==> config.mk <==
export PLATFORM = asap7
export DESIGN_NAME = key_encoder_148
export DESIGN_NICKNAME = d
export VERILOG_FILES = /design/src/rtl/ls_logic_pkg.sv /design/src/rtl/debounce_bit.sv /design/src/rtl/key_encoder_148.sv
export SDC_FILE = /design/constraint.sdc
export NUM_CORES = 1
export LEC_CHECK = 0
export ABC_CLOCK_PERIOD_IN_PS = 690
export BUFFER_PORTS_ARGS = -buffer_cell BUFx2_ASAP7_75t_R
export CORE_UTILIZATION = 40
export CORNER = TC
export CTS_BUF_LIST = BUFx2_ASAP7_75t_R
export DETAILED_ROUTE_END_ITERATION = 8
export PLACE_DENSITY_LB_ADDON = 0.2
export SYNTH_ARGS = -nofsm -noshare
export SYNTH_HDL_FRONTEND = slang
export SYNTH_HIERARCHICAL = 1
export SYNTH_MINIMUM_KEEP_SIZE = 0
export SYNTH_SLANG_ARGS = --single-unit
==> constraint.sdc <==
# times in ps, capacitances in fF
create_clock -name clk -period 690 [get_ports clk]
set_input_delay 138 -clock clk [delete_from_list [all_inputs] [get_ports clk]]
set_output_delay 138 -clock clk [all_outputs]
set_load 2 [all_outputs]
==> src/rtl/ls_logic_pkg.sv <==
// Shared constants and helpers for the 74LS-series compatible logic blocks.
package ls_logic_pkg;

    // Inactive a_n value, also shared by the EI-disabled and no-key cases
    localparam logic [2:0] ENC_IDLE_A = 3'b111;

    // Strobe FSM state encodings
    localparam logic [0:0] IDLE = 1'b0;
    localparam logic [0:0] HELD = 1'b1;

    // {valid, idx}: valid when any active-low input is low, idx of the highest one
    typedef struct packed {
        logic       valid;
        logic [2:0] idx;
    } prio_t;

    // 8-input priority search over active-low inputs, bit 7 wins
    function automatic prio_t prio148(input logic [7:0] v_n);
        prio_t r;
        r.valid = 1'b0;
        r.idx   = 3'd0;
        for (int i = 0; i < 8; i++) begin
            if (!v_n[i]) begin
                r.valid = 1'b1;
                r.idx   = 3'(i);
            end
        end
        return r;
    endfunction

endpackage

==> src/rtl/debounce_bit.sv <==
// Two-flop synchroniser plus counter debouncer for one active-low key line.
module debounce_bit #(
    parameter int unsigned DEB_CYCLES = 240000
) (
    input  logic clk,
    input  logic rst_n,
    input  logic raw,
    output logic deb
);

    localparam int unsigned CNT_W = $clog2(DEB_CYCLES);
    localparam logic [CNT_W-1:0] CNT_LAST = CNT_W'(DEB_CYCLES - 1);

    logic             sync1;
    logic             sync2;
    logic [CNT_W-1:0] cnt;

    // Bring the asynchronous key line into the clk domain
    always_ff @(posedge clk) begin
        if (!rst_n) begin
            sync1 <= 1'b1;
            sync2 <= 1'b1;
        end else begin
            sync1 <= raw;
            sync2 <= sync1;
        end
    end

    // Accept a new level only after it has differed from deb for DEB_CYCLES edges
    always_ff @(posedge clk) begin
        if (!rst_n) begin
            deb <= 1'b1;
            cnt <= '0;
        end else if (sync2 == deb) begin
            cnt <= '0;
        end else if (cnt == CNT_LAST) begin
            deb <= sync2;
            cnt <= '0;
        end else begin
            cnt <= cnt + CNT_W'(1);
        end
    end

endmodule

==> src/rtl/key_encoder_148.sv <==
// Debounced 8-to-3 priority key encoder with 74LS148 outputs and change strobe.
module key_encoder_148 #(
    parameter int unsigned DEB_CYCLES = 240000
) (
    input  logic       clk,
    input  logic       rst_n,
    input  logic [7:0] in_n,
    input  logic       ei_n,
    output logic [2:0] a_n,
    output logic       gs_n,
    output logic       eo_n,
    output logic [2:0] key_code,
    output logic       key_stb
);

    import ls_logic_pkg::*;

    logic [7:0] deb_n;
    logic       ei_sync1;
    logic       ei_sync2;
    prio_t      enc;
    logic [2:0] a_nxt;
    logic       gs_nxt;
    logic       eo_nxt;
    logic [0:0] state;
    logic [0:0] state_nxt;
    logic [2:0] code_nxt;
    logic       stb_nxt;

    // One debouncer per key line
    for (genvar g = 0; g < 8; g++) begin : g_deb
        debounce_bit #(
            .DEB_CYCLES(DEB_CYCLES)
        ) u_deb (
            .clk  (clk),
            .rst_n(rst_n),
            .raw  (in_n[g]),
            .deb  (deb_n[g])
        );
    end

    // Synchronise the enable input; EI has no debounce
    always_ff @(posedge clk) begin
        if (!rst_n) begin
            ei_sync1 <= 1'b1;
            ei_sync2 <= 1'b1;
        end else begin
            ei_sync1 <= ei_n;
            ei_sync2 <= ei_sync1;
        end
    end

    // 74LS148 encode of the debounced keys
    always_comb begin
        enc    = prio148(deb_n);
        a_nxt  = ENC_IDLE_A;
        gs_nxt = 1'b1;
        eo_nxt = 1'b1;
        if (!ei_sync2) begin
            if (enc.valid) begin
                a_nxt  = ~enc.idx;
                gs_nxt = 1'b0;
            end else begin
                eo_nxt = 1'b0;
            end
        end
    end

    // Strobe FSM next state: fire on a fresh selection or a change of key
    always_comb begin
        state_nxt = state;
        code_nxt  = key_code;
        stb_nxt   = 1'b0;
        case (state)
            IDLE: begin
                if (!gs_nxt) begin
                    state_nxt = HELD;
                    code_nxt  = enc.idx;
                    stb_nxt   = 1'b1;
                end
            end
            HELD: begin
                if (gs_nxt) begin
                    state_nxt = IDLE;
                end else if (enc.idx != key_code) begin
                    code_nxt = enc.idx;
                    stb_nxt  = 1'b1;
                end
            end
            default: state_nxt = IDLE;
        endcase
    end

    // Register encoder outputs, FSM state and strobe together
    always_ff @(posedge clk) begin
        if (!rst_n) begin
            state    <= IDLE;
            a_n      <= ENC_IDLE_A;
            gs_n     <= 1'b1;
            eo_n     <= 1'b1;
            key_code <= 3'd0;
            key_stb  <= 1'b0;
        end else begin
            state    <= state_nxt;
            a_n      <= a_nxt;
            gs_n     <= gs_nxt;
            eo_n     <= eo_nxt;
            key_code <= code_nxt;
            key_stb  <= stb_nxt;
        end
    end

endmodule
== After elaboration in Yosys (flattened, before gate mapping) ==
Cells that the tools add are included.
Storage, ports and cells
  bits of input ports: 11
  output and inout bits: 9
  register bits: 180
  word-level logic and storage cells: 118
Operators by class
  muxes and demuxes: 19
  $add $sub $neg: 8
  bitwise gates (word level): 12
  eq/ne operators: 20
  reductions and logical operators: 19
Operators by type and width (count)
  $add A18 B1 Y18 const B: 8
  $eq A18 B18 Y1 const B: 8
  $mux W4: 8
  $reduce_or A3 Y1: 9
  $reduce_and A2 Y1: 8
  $not A1 Y1: 11
  $mux W3: 3
  $eq A1 B1 Y1: 8
  $mux W1: 6
  $pmux W3 S2: 1
  $ne A2 B2 Y1 const B: 2
  $ne A3 B3 Y1: 1
  $not A3 Y3: 1
  $reduce_and A3 Y1: 1
  $ne A2 B1 Y1 const B: 1
  $pmux W1 S2: 1
  $reduce_or A2 Y1: 1

== Logic depth before layout (Yosys ltp) ==
Gate-level depths: netlist of the first run.
  depth in word-level cells: 12
  mapped depth: 8
  gate-level depth less buffers: 7

== Cells and area by module ==
The synthesis of the first run kept the hierarchy.
By module, submodules not included
  debounce_bit (g_deb[0].u_deb ...): seq. area each 6.124 um2, area an instance 14.390 um2, instances 7, cells each 100
  debounce_bit (g_deb[7].u_deb): seq. area each 6.124 um2, area an instance 14.318 um2, instances 1, cells each 103
  key_encoder_148: seq. area each 3.499 um2, area an instance 8.733 um2, instances 1, cells each 71

== Worst setup path before layout of the first run ==
OpenSTA, ideal clock, no wires.
  path kind: register to register
  start: register g_deb[7].u_deb.deb
  end: register key_code[2]
  setup slack: 414.6 ps
  cell stages (with the launch flop): 8
  clock period less this slack: 275.4 ps
  data arrival time: 269.2 ps
  cells stage by stage: DFFHQNx1 -> INVx1 -> AND2x4 -> AO32x1 -> AO21x1 -> AO221x2 -> OA21x2 -> OA221x2
On the way
  longest elaborated chain between the ends: 5
  elaborated cells on any way between the ends: 12
  classes of those cells: eq/ne (4); mux (7); reduce/logical (1)
RTL lines
  from (decl): RTL line debounce_bit.sv:8  | output logic deb
  from (signal assigned): RTL line debounce_bit.sv:37  | deb <= sync2;
  $mux W4 *: RTL line ls_logic_pkg.sv:23  | if (!v_n[i]) begin
  $mux W1: RTL line key_encoder_148.sv:60  | if (enc.valid) begin
  $mux W1: RTL line key_encoder_148.sv:59  | if (!ei_sync2) begin
  $ne A2 B2 Y1 (no source line)
  $reduce_and A3 Y1 (no source line)
  to (signal assigned): RTL line key_encoder_148.sv:108  | key_code <= code_nxt;
  to (decl): RTL line key_encoder_148.sv:12  | output logic [2:0] key_code,
Mark *: on every way between the ends. The rest lies on a longest branch, timed or not. The select of a mux whose other input is x is not followed.
A chain may end at the register's enable or synchronous reset.

== Final worst setup path of the first run ==
  start: register key_code[1]
  end: output port key_code[1]
No word-level cell between the ends.

==> results of run 1 <==
[cell type report]
class | instances | area, um2
fill | 1420 | 174.1
multi-input combinational | 584 | 64.43
sequential | 180 | 52.49
tap | 128 | 3.732
inverter | 74 | 3.251
clock inverter | 15 | 2.552
timing repair buffer | 20 | 1.473
clock buffer | 17 | 1.239
[path summary, 6_finish.rpt]
kind	from	end	cells after the start	slack (ps)
hold reg to reg	ei_sync1	ei_sync2	1	37
hold / removal	ei_sync1	ei_sync2	1	37
setup reg to reg	g_deb[7].u_deb/cnt[0]	g_deb[7].u_deb/cnt[10]	4	390
setup / recovery	key_code[1]	key_code[1]	2	340
[metal layers]
metal	global-route usage, %	vias up	wire, um
M1	-	3111	-
M2	14.47	4053	845
M3	11.12	238	867
M4	1.704	28	89
M5	1.684	0	30
M6	0	0	0
M7	0	-	0
[registers in the layout, summed over array words and instances, names as in the netlist]
name and cells:
g_deb.u_deb/cnt 144, eo_n 1, key_stb 1, g_deb.u_deb/sync1 8, g_deb.u_deb/sync2 8, a_n 3, state 1, ei_sync2 1
key_code 3, gs_n 1, ei_sync1 1, g_deb.u_deb/deb 8
[logic make-up (layout without fill, tap and decap cells)]
logic type | Yosys count | count (layout) | synth area share [%]
flops | 180 | 180 | 42.40
buf+inv | 110 | 126 | 5.548
simple gates | 434 | 434 | 33.89
compound gates | 108 | 108 | 12.70
xor+xnor | 42 | 42 | 5.465
[worst max-delay path, stage by stage, from the launching register on]
cell	delay [ps]
DFFHQNx1	75
INVx1	19
BUFx2	24
[power by group through the flow]
stage	Clock (mW)	Sequential (mW)	Combinational (mW)
final	0.159	0.308	0.00878
after global routing	0.173	0.309	0.00937
after CTS	0.164	0.309	0.00897
after detailed placement	0	0.323	0.00893
after global placement	0	0.323	0.00894
after floorplan	0	0.323	0.00628
[placed cells by master (no fill, tap or decap), drive strengths merged, types with 7 or more instances in the layout]
| master | synthesis | routed |
|---|---|---|
| XNOR2 | 11 | 11 |
| NAND2 | 80 | 80 |
| OR3 | 43 | 43 |
| OA211 | 13 | 13 |
| OR4 | 60 | 60 |
| AO31 | 15 | 15 |
| DFFHQN | 180 | 180 |
| NOR3 | 8 | 8 |
| OR2 | 12 | 12 |
| BUF | 36 | 37 |
| OAI21 | 45 | 45 |
| AO21 | 11 | 11 |
| AND3 | 102 | 102 |
| NOR2 | 19 | 19 |
| XOR2 | 31 | 31 |
| OR5 | 36 | 36 |
| AND4 | 8 | 8 |
| INV | 74 | 84 |
| NAND3 | 7 | 7 |
| AND5 | 7 | 7 |
| OA31 | 15 | 15 |
| AND2 | 52 | 52 |
==> out/qor.yml, run 1 <==
logic_synthesis:
  ys_warn_count: 40
  yosysMostFrequentCell: "DFFHQNx1"
  synth_cell_types: 38
  async_reset_ff_share_pct: 0
  synth_seq_cells: 180
  synthTopCellsByArea: "DFFHQNx1 (42%), AND3x1 (6.1%), NAND2x1 (5.7%)"
  synth-main-ff-cell: "DFFHQNx1"
  ys_seq_area_share_pct: 42.40
  synth_area_um2: 123.8
  yosysTopAreaCell: "DFFHQNx1"
  postSynthCellCount: 874
  synthTopCellsByCount: "DFFHQNx1 (180), AND3x1 (86), NAND2x1 (80), INVx1 (73), AND2x2 (51)"
  postSynthAreaPerCell_um2: 0.1416
  yosysTopAreaCellShare_pct: 42.40
  synth_nets: 885
route:
  totalWireLength_mm: 1.833
  wl_per_cell_um: 1.801
  drt_pass1_iterations: 4
  drc: 0
  num_vias: 7430
  detail-route-antenna-nets: 0
  vias_per_cell: 7.299
  drtIter0Drc: 149
setup_path:
  critPathKind: "flop to primary output"
  critPathLaunchType: "flop"
  required_ps: 552
  crit_fanout: 3
  worst_ep_arrival_time_ps: 212
  endpoint_kind: "primary output"
floorplan:
  die_w_um: 19.59
  initial_utilization_pct: 40.82
  io_pins: 20
  num_rows: 64
  die_h_um: 19.59
  core-area_um2: 303.3
  die_area_um2: 383.8
cts:
  cts-resized-gates: 0
  htree_levels: 4
  root_buffer: "BUFx2"
  path_clk_slew_ps: 53
  clock_latency_ps: 93
  clock-sinks: 180
  numCtsBuffers: 17
  postCtsSetupBuffers: 0
  cts_tree: "done"
  max-clock-path-buffers: 2
  hold_buffers: 0
cells_and_area:
  layout.cells.non_filler: 1018
  final_util_pct: 42.59
  diodes: 0
  design_area_um2: 129.2
  drive_above_1_share_pct: 27.30
  nNetsFinal: 888
  area_growth_pct: 4.346
placement:
  dp_cells: 986
  pre_cts_ws_ps: 303.3
  hpwl_mm: 1.274
  io_buffers: 19
  gp_congestion: 0.5267
  place_area_um2: 125.4
sta:
  relSlewSlack_pct: 42.93
  clock.fmax_mhz: 2859
  layout_setup_ws_ps: 340.2
  hold_violations: 0
  min_period_over_period_pct: 50.70
  tightestPinTransition_ps: 182.6
  finalCriticalPeriod_ps: 349.8
  timing.hold.ws_ps: 36.72
  setup_tns_ps: 0
  drv_slew: 0
  skew_ps: 9.369
  finalSetupViolCount: 0
  rsz0062_at_grt: "false"
flow_run:
  maxCapViolCount: 0
pwr:
  power_density_nw_per_um2: 3690
  pwr-share-comb_pct: 1.8
  clock_power_share_pct: 33.4
  power.internal_mw: 0.3497
  total_power_mw: 0.4766
  seqPwrFrac_pct: 64.7
  p_sw_share_pct: 26.61
  p_switching_mw: 0.1268
  vdd_drop_max_v: 0.0008544
  leakage_nw: 110.7
hold_path:
  min_path_type: "flop to flop"
grt:
  overflow: 0
  grt_start_max_net_pins: 33
  grt_pass1_vias: 6820
  grt_pass1_wl_mm: 3.071
  grt_usage_pct: 5.922
status:
  status: "finished, final reports clean"
No activity file was read; power rests on OpenSTA's default activity.
==> run 2: changes to the inputs <==
--- a/config.mk
+++ b/config.mk
@@ -5,7 +5,8 @@
 export SDC_FILE = /design/constraint.sdc
 export NUM_CORES = 1
 export LEC_CHECK = 0
-export ABC_CLOCK_PERIOD_IN_PS = 690
+export ABC_AREA = 1
+export ABC_CLOCK_PERIOD_IN_PS = 330
 export BUFFER_PORTS_ARGS = -buffer_cell BUFx2_ASAP7_75t_R
 export CORE_UTILIZATION = 40
 export CORNER = TC
==> constraint.sdc (replaced) <==
# times in ps, capacitances in fF
create_clock -name clk -period 330 [get_ports clk]
set_input_delay 66 -clock clk [delete_from_list [all_inputs] [get_ports clk]]
set_output_delay 66 -clock clk [all_outputs]
set_load 2 [all_outputs]
==> run 2 against run 1 <==
  * Final cell count up 29%
  * Sequential power up 110%
  * Clock skew down 0.73 ps
  * Non-clock buffer count up 29
  * Global-route usage down 0.34 points
  * First-iteration DRC count down 28%
  * Synthesized cell count up 26%
  * Sequential share of layout area down 7.8 points
  * Core utilization down 0.47 points
  * Critical endpoint is now key_code[0]
==> out/qor.yml, run 2 <==
status:
  status: "finished, final reports clean"
logic_synthesis:
  synth_cell_types: 27  # -29%
  synth-main-ff-cell: "DFFHQNx1"
  synth_nets: 1115  # +26%
  synth_comb_area_leader: "simple AND/OR/NAND/NOR gates"
  synth_seq_cells: 180  # unchanged
  synthTopCellsByCount: "NOR2x1 (206), DFFHQNx1 (180), INVx1 (146), NAND2x1 (87), NAND3x1 (65)"
  synthTopCellsByArea: "DFFHQNx1 (34%), NOR2x1 (12%), NAND3x1 (6.8%)"
  ys_warn_count: 40  # unchanged
  synth_compound_area_share_pct: 10.23  # -2.5 points
  ys_seq_area_share_pct: 34.44  # -8.0 points
  synth_area_um2: 152.4  # +23%
  synthSimpleGateAreaFrac_pct: 40.62  # +6.7 points
  yosysTopAreaCell: "DFFHQNx1"
  async_reset_ff_share_pct: 0  # unchanged
  postSynthCellCount: 1104  # +26%
  yosysMostFrequentCell: "NOR2x1"
  postSynthAreaPerCell_um2: 0.1381  # -2.5%
  synth_xor_area_share_pct: 8.427  # +3.0 points
  synthAdderAreaFrac_pct: 0  # unchanged
  yosysTopAreaCellShare_pct: 34.44  # -8.0 points
setup_path:
  endpoint_kind: "flop"
  crit_fanout: 7  # +4
  critPathMaxStageDelay_ps: 61  # -14 ps
  critPathLaunchType: "flop"
  slowest_stage: "DFFHQNx1"
  r2r_slack_ps: 50  # -340 ps
  critPathKind: "flop to flop"
  worstPathCellList: "INVx1, NAND2x1, NOR2x2, XOR2x1, NOR2x1, NAND2x1, OAI21x1, AND2x2, NOR2x2"
  required_ps: 406  # -146 ps
  worst_ep_arrival_time_ps: 355  # +144 ps
route:
  totalWireLength_mm: 1.947  # +6.2%
  detail-route-antenna-nets: 0  # unchanged
  num_vias: 7905  # +6.4%
  vias_per_cell: 6.030  # -17%
  wl_m3_um: 937  # +8.1%
  wl_m4_um: 54  # -39%
  drtIter0Drc: 108  # -28%
  drc: 0  # unchanged
  wl_m2_um: 918  # +8.6%
  wl_per_cell_um: 1.485  # -18%
  drt_pass1_iterations: 4  # unchanged
hold_path:
  min_path_type: "primary input to flop"
cts:
  root_buffer: "BUFx2"
  hold_buffers: 10  # +10
  path_clk_slew_ps: 46  # -7 ps
  cts-resized-gates: 0  # unchanged
  clock_latency_ps: 89  # -4 ps
  htree_levels: 4  # unchanged
  numCtsBuffers: 17  # unchanged
  postCtsSetupBuffers: 0  # unchanged
  max-clock-path-buffers: 2  # unchanged
  clock-sinks: 180  # unchanged
  cts_tree: "done"
cells_and_area:
  final_cell_mix: "NOR2x1 (206), DFFHQNx1 (180), INVx1 (146), NAND2x1 (87), NAND3x1 (65)"
  fill_cells: 1875  # +32%
  largest_register: "g_deb.u_deb/cnt"
  largest_reg_flops: 144  # unchanged
  diodes: 0  # unchanged
  nNetsFinal: 1167  # +31%
  drive_above_1_share_pct: 27.93  # +0.63 points
  area_growth_pct: 4.735
  final_common_cell: "NOR2x1"
  final_util_pct: 42.12  # -0.47 points
sta:
  tightestPinTransition_ps: 88.57  # -94.04 ps
  clock.fmax_mhz: 3573
  setup_tns_ps: 0  # unchanged
  drv_slew: 0  # unchanged
  relSlewSlack_pct: 72.32  # +29 points
  min_period_over_period_pct: 84.81
  skew_ps: 8.635  # -0.7342 ps
  rsz0062_at_grt: "false"
  finalCriticalPeriod_ps: 279.9
  hold_violations: 0  # unchanged
  finalSetupViolCount: 0  # unchanged
pwr:
  power.internal_mw: 0.7294  # +110%
  vdd_drop_max_v: 0.002092  # +140%
  p_switching_mw: 0.2428  # +92%
  clock_power_share_pct: 30.7  # -2.7 points
  pwr-share-comb_pct: 3.0  # +1.2 points
  p_sw_share_pct: 24.97  # -1.6 points
  seqPwrFrac_pct: 66.3  # +1.6 points
  leakage_nw: 127.3  # +15%
  power_density_nw_per_um2: 6091  # +65%
grt:
  grt_usage_pct: 5.581  # -0.34 points
  grt_pass1_wl_mm: 3.429  # +12%
  overflow: 0  # unchanged
  grt_pass1_vias: 7734  # +13%
  grt_start_max_net_pins: 18  # -45%
floorplan:
  initial_utilization_pct: 40.22  # -0.60 points
  core-area_um2: 379.0  # +25%
  die_area_um2: 463.1  # +21%
  die_h_um: 21.52  # +9.8%
  num_rows: 72  # +13%
  io_pins: 20  # unchanged
  die_w_um: 21.52  # +9.8%
placement:
  hpwl_mm: 1.504  # +18%
  io_buffers: 19  # unchanged
  gp_congestion: 0.5193  # -1.4%
flow_run:
  maxCapViolCount: 0  # unchanged
run 2: area by class of cell:
type	instances	area, um2	share of cell area [%]
multi-input combinational	761	90.34	56.59
sequential	180	52.49	32.88
clock buffer	21	1.531	0.9590
tap	144	4.199	2.630
inverter	147	6.444	4.037
timing repair buffer	49	3.907	2.448
clock inverter	9	0.7290	0.4567
run 2: final timing paths:
path,startpoint,end,cells past startpoint
max,g_deb[4].u_deb/deb,key_code[0],9
max reg2reg,g_deb[4].u_deb/deb,key_code[0],9
min,rst_n,g_deb[4].u_deb/sync2,3
min reg2reg,g_deb[0].u_deb/sync1,g_deb[0].u_deb/sync2,1
run 2: cells by family after synthesis:
group                  Yosys count
AO/OA/AOI/OAI                  139
XOR/XNOR                        80
buffers and inverters          163
flip-flops                     180
AND/OR/NAND/NOR                542
run 2: metal layers:
metal  share of wire (%)  GRT usage [%]  vias to the layer above
M1                     -              -                     3522
M2                    47          13.62                     4257
M3                    48          10.77                       98
M4                   2.8          1.387                       28
M5                   1.8          1.478                        0
M6                     0              0                        0
M7                     0              0                        -
run 2: critical path: cells and delay by family, from the launching register on:
| kind | cells | cell delay (ps) |
|---|---|---|
| and+or+nand+nor | 6 | 114 |
| DFF | 1 | 61 |
| buffers and inverters | 1 | 37 |
| AOI/OAI and AO/OA | 1 | 26 |
| xor gates and xnor gates | 1 | 25 |
run 2: power by group through the flow:
| stage | Combinational [mW] | Clock [mW] | Sequential (mW) |
|---|---|---|---|
| 2_1_floorplan | 0.0221 | 0 | 0.674 |
| 5_1_grt | 0.0309 | 0.328 | 0.645 |
| 6_report | 0.0291 | 0.299 | 0.644 |
| 3_3_place_gp | 0.0266 | 0 | 0.675 |
| 4_1_cts | 0.0287 | 0.311 | 0.644 |
| 3_5_place_dp | 0.0266 | 0 | 0.674 |
run 2: stage by stage:
| stage | instances | hold slack [ps] | setup slack (ps) | cell area [um2] | power, mW |
|---|---|---|---|---|---|
| after global routing | 1311 | 0.1985 | 34.50 | 159.6 | 1.003 |
| after global placement | 1266 | 45.81 | 47.05 | 156.3 | 0.7011 |
| final | 1311 | 11.13 | 50.13 | 159.6 | 0.9724 |
| after floorplan | 1104 | 45.15 | 74.17 | 152.4 | 0.6963 |
| after detailed placement | 1266 | 46.08 | 44.70 | 156.3 | 0.7010 |
| after CTS | 1306 | 1.738 | 48.28 | 159.3 | 0.9838 |
==> run 3: changes to the inputs <==
--- a/config.mk
+++ b/config.mk
@@ -6,7 +6,7 @@
 export NUM_CORES = 1
 export LEC_CHECK = 0
 export ABC_AREA = 1
-export ABC_CLOCK_PERIOD_IN_PS = 330
+export ABC_CLOCK_PERIOD_IN_PS = 275
 export BUFFER_PORTS_ARGS = -buffer_cell BUFx2_ASAP7_75t_R
 export CORE_UTILIZATION = 40
 export CORNER = TC
==> constraint.sdc (replaced) <==
# times in ps, capacitances in fF
create_clock -name clk -period 275 [get_ports clk]
set_input_delay 55 -clock clk [delete_from_list [all_inputs] [get_ports clk]]
set_output_delay 55 -clock clk [all_outputs]
set_load 2 [all_outputs]
==> run 3 against run 2 <==
  * Register-to-register slack worse by 36 ps
  * First-iteration DRC count down 12%
  * Sequential share of layout area shrank 0.73 points
==> out/qor.yml, run 3 (synthesis results as in run 2) <==
pwr:
  seqPwrFrac_pct: 65.2  # -1.1 points
  p_sw_share_pct: 25.73  # +0.76 points
  clock_power_share_pct: 31.6  # +0.9 points
  p_switching_mw: 0.3052  # +26%
  power.internal_mw: 0.8807  # +21%
  vdd_drop_max_v: 0.002706  # +29%
  pwr-share-comb_pct: 3.2  # +0.2 points
  leakage_nw: 135.1  # +6.1%
  power_density_nw_per_um2: 7264  # +19%
cells_and_area:
  diodes: 0  # unchanged
  layout.cells.non_filler: 1350  # +3.0%
  final_cell_mix: "NOR2x1 (206), DFFHQNx1 (180), INVx1 (142), NAND2x1 (87), NAND3x1 (65)"
  final_common_cell: "NOR2x1"
  nNetsFinal: 1204  # +3.2%
  drive_above_1_share_pct: 30.60  # +2.7 points
  largest_register: "g_deb.u_deb/cnt"
  fill_cells: 1895  # +1.1%
  largest_reg_flops: 144  # unchanged
  multi_input_area_um2: 90.34  # unchanged
  area_growth_pct: 7.126
  seq_area_um2: 52.49  # unchanged
cts:
  htree_levels: 4  # unchanged
  clock_latency_ps: 92  # +3 ps
  clock-sinks: 180  # unchanged
  path_clk_slew_ps: 48  # +2 ps
  cts_tree: "done"
  numCtsBuffers: 17  # unchanged
  max-clock-path-buffers: 2  # unchanged
  root_buffer: "BUFx2"
setup_path:
  critPathKind: "flop to flop"
  endpoint_kind: "flop"
  worst_ep_arrival_time_ps: 337  # -19 ps
  startpoint: "g_deb[3].u_deb/deb"
  required_ps: 351  # -55 ps
  rr_startpoint: "g_deb[3].u_deb/deb"
  crit_fanout: 7  # unchanged
  r2r_cells: 8  # -1
  critPathLaunchType: "flop"
route:
  drc: 0  # unchanged
  vias_per_cell: 5.970  # -1.0%
  drt_pass1_iterations: 3  # -1
  totalWireLength_mm: 1.981  # +1.7%
  detail-route-antenna-nets: 0  # unchanged
  wl_m3_um: 957  # +2.1%
  num_vias: 8059  # +1.9%
  wl_per_cell_um: 1.467  # -1.2%
  wl_m4_um: 55  # +1.9%
  wl_m2_um: 927  # +0.98%
  drtIter0Drc: 95  # -12%
placement:
  hpwl_mm: 1.530  # +1.7%
  gp_congestion: 0.5351  # +3.0%
  dp_cells: 1292  # +2.1%
  io_buffers: 19  # unchanged
  pre_cts_ws_ps: 12.23  # -32.47 ps
sta:
  finalSetupViolCount: 0  # unchanged
  min_period_over_period_pct: 94.87  # +10 points
  setup_tns_ps: 0  # unchanged
  drv_slew: 0  # unchanged
  layout_setup_ws_ps: 14.12  # -36.01 ps
  skew_ps: 8.650  # +0.01425 ps
  timing.hold.ws_ps: 14.26  # +3.135 ps
  finalCriticalPeriod_ps: 260.9  # -18.99 ps
  relSlewSlack_pct: 77.89  # +5.6 points
  clock.fmax_mhz: 3833  # +7.3%
  hold_violations: 0  # unchanged
  tightestPinTransition_ps: 70.76  # -17.81 ps
  rsz0062_at_grt: "false"
floorplan:
  core-area_um2: 379.0  # unchanged
  io_pins: 20  # unchanged
  num_rows: 72  # unchanged
  die_w_um: 21.52  # unchanged
  die_h_um: 21.52  # unchanged
  initial_utilization_pct: 40.22  # unchanged
  die_area_um2: 463.1  # unchanged
hold_path:
  worstHoldStart: "ei_n"
  whs_path_depth: 4  # +1
  min_path_type: "primary input to flop"
grt:
  grt_start_max_net_pins: 18  # unchanged
  grt_pass1_wl_mm: 3.516  # +2.5%
  grt_usage_pct: 5.713  # +0.13 points
  overflow: 0  # unchanged
  grt_pass1_vias: 7941  # +2.7%
status:
  status: "finished, final reports clean"
flow_run:
  maxCapViolCount: 0  # unchanged
==> run 3: per-layer routing <==
layer	track usage (%)	part of all wire (%)	up-vias
M7	0	0	-
M6	0	0	0
M5	1.680	2.0	0
M4	1.454	2.8	27
M3	10.96	48	78
M2	13.84	47	4355
M1	-	-	3599
==> run 3: critical path, cell delays in order (launching register included) <==
cell and delay (ps):
DFFHQNx1 62, INVx1 26, AND2x4 30, OAI21x1 15, XOR2x2 30, NAND2x1 13, OAI21x1 26, AND2x2 33
NOR2x2 10
==> run 3: what timing repair did <==
item | 4_1_cts | 5_1_grt
pin swaps | 0 | 1
setup buffers | 1 | 3
endpoints found under the setup margin | 1 | 6
hold buffers | 19 | 3
endpoints found under the hold margin | 11 | 3
resized for setup | 0 | 4
==> run 3: path summary, 6_finish.rpt <==
kind                            slack [ps]                    to
worst max-delay path                    14           key_code[0]
worst min-delay path                    14              ei_sync1
worst max register to register          14           key_code[0]
worst min register to register          38  g_deb[4].u_deb/sync2
==> run 3: through the flow <==
step                      utilization, %  power [mW]  cell area (um2)
final                              43.09       1.186            163.3
after global routing               43.09       1.229            163.3
after global placement             41.90      0.8427            158.8
after detailed placement           41.90      0.8426            158.8
after CTS                          42.94       1.204            162.7
after floorplan                        -      0.8356            152.4
==> run 3: power groups by stage <==
stage / Clock, mW / Combinational (mW) / Sequential (mW)
after floorplan: 0 / 0.0265 / 0.809
after global placement: 0 / 0.0333 / 0.809
after detailed placement: 0 / 0.0332 / 0.809
after CTS: 0.392 / 0.0379 / 0.773
after global routing: 0.414 / 0.0403 / 0.774
final: 0.375 / 0.0379 / 0.773
==> run 3: layout make-up <==
cell class	instances	share of cell area [%]
multi-input combinational	761	55.33
inverter	147	3.983
sequential	180	32.15
clock inverter	12	0.6251
clock buffer	20	0.8929
timing repair buffer	86	4.456
tap	144	2.572
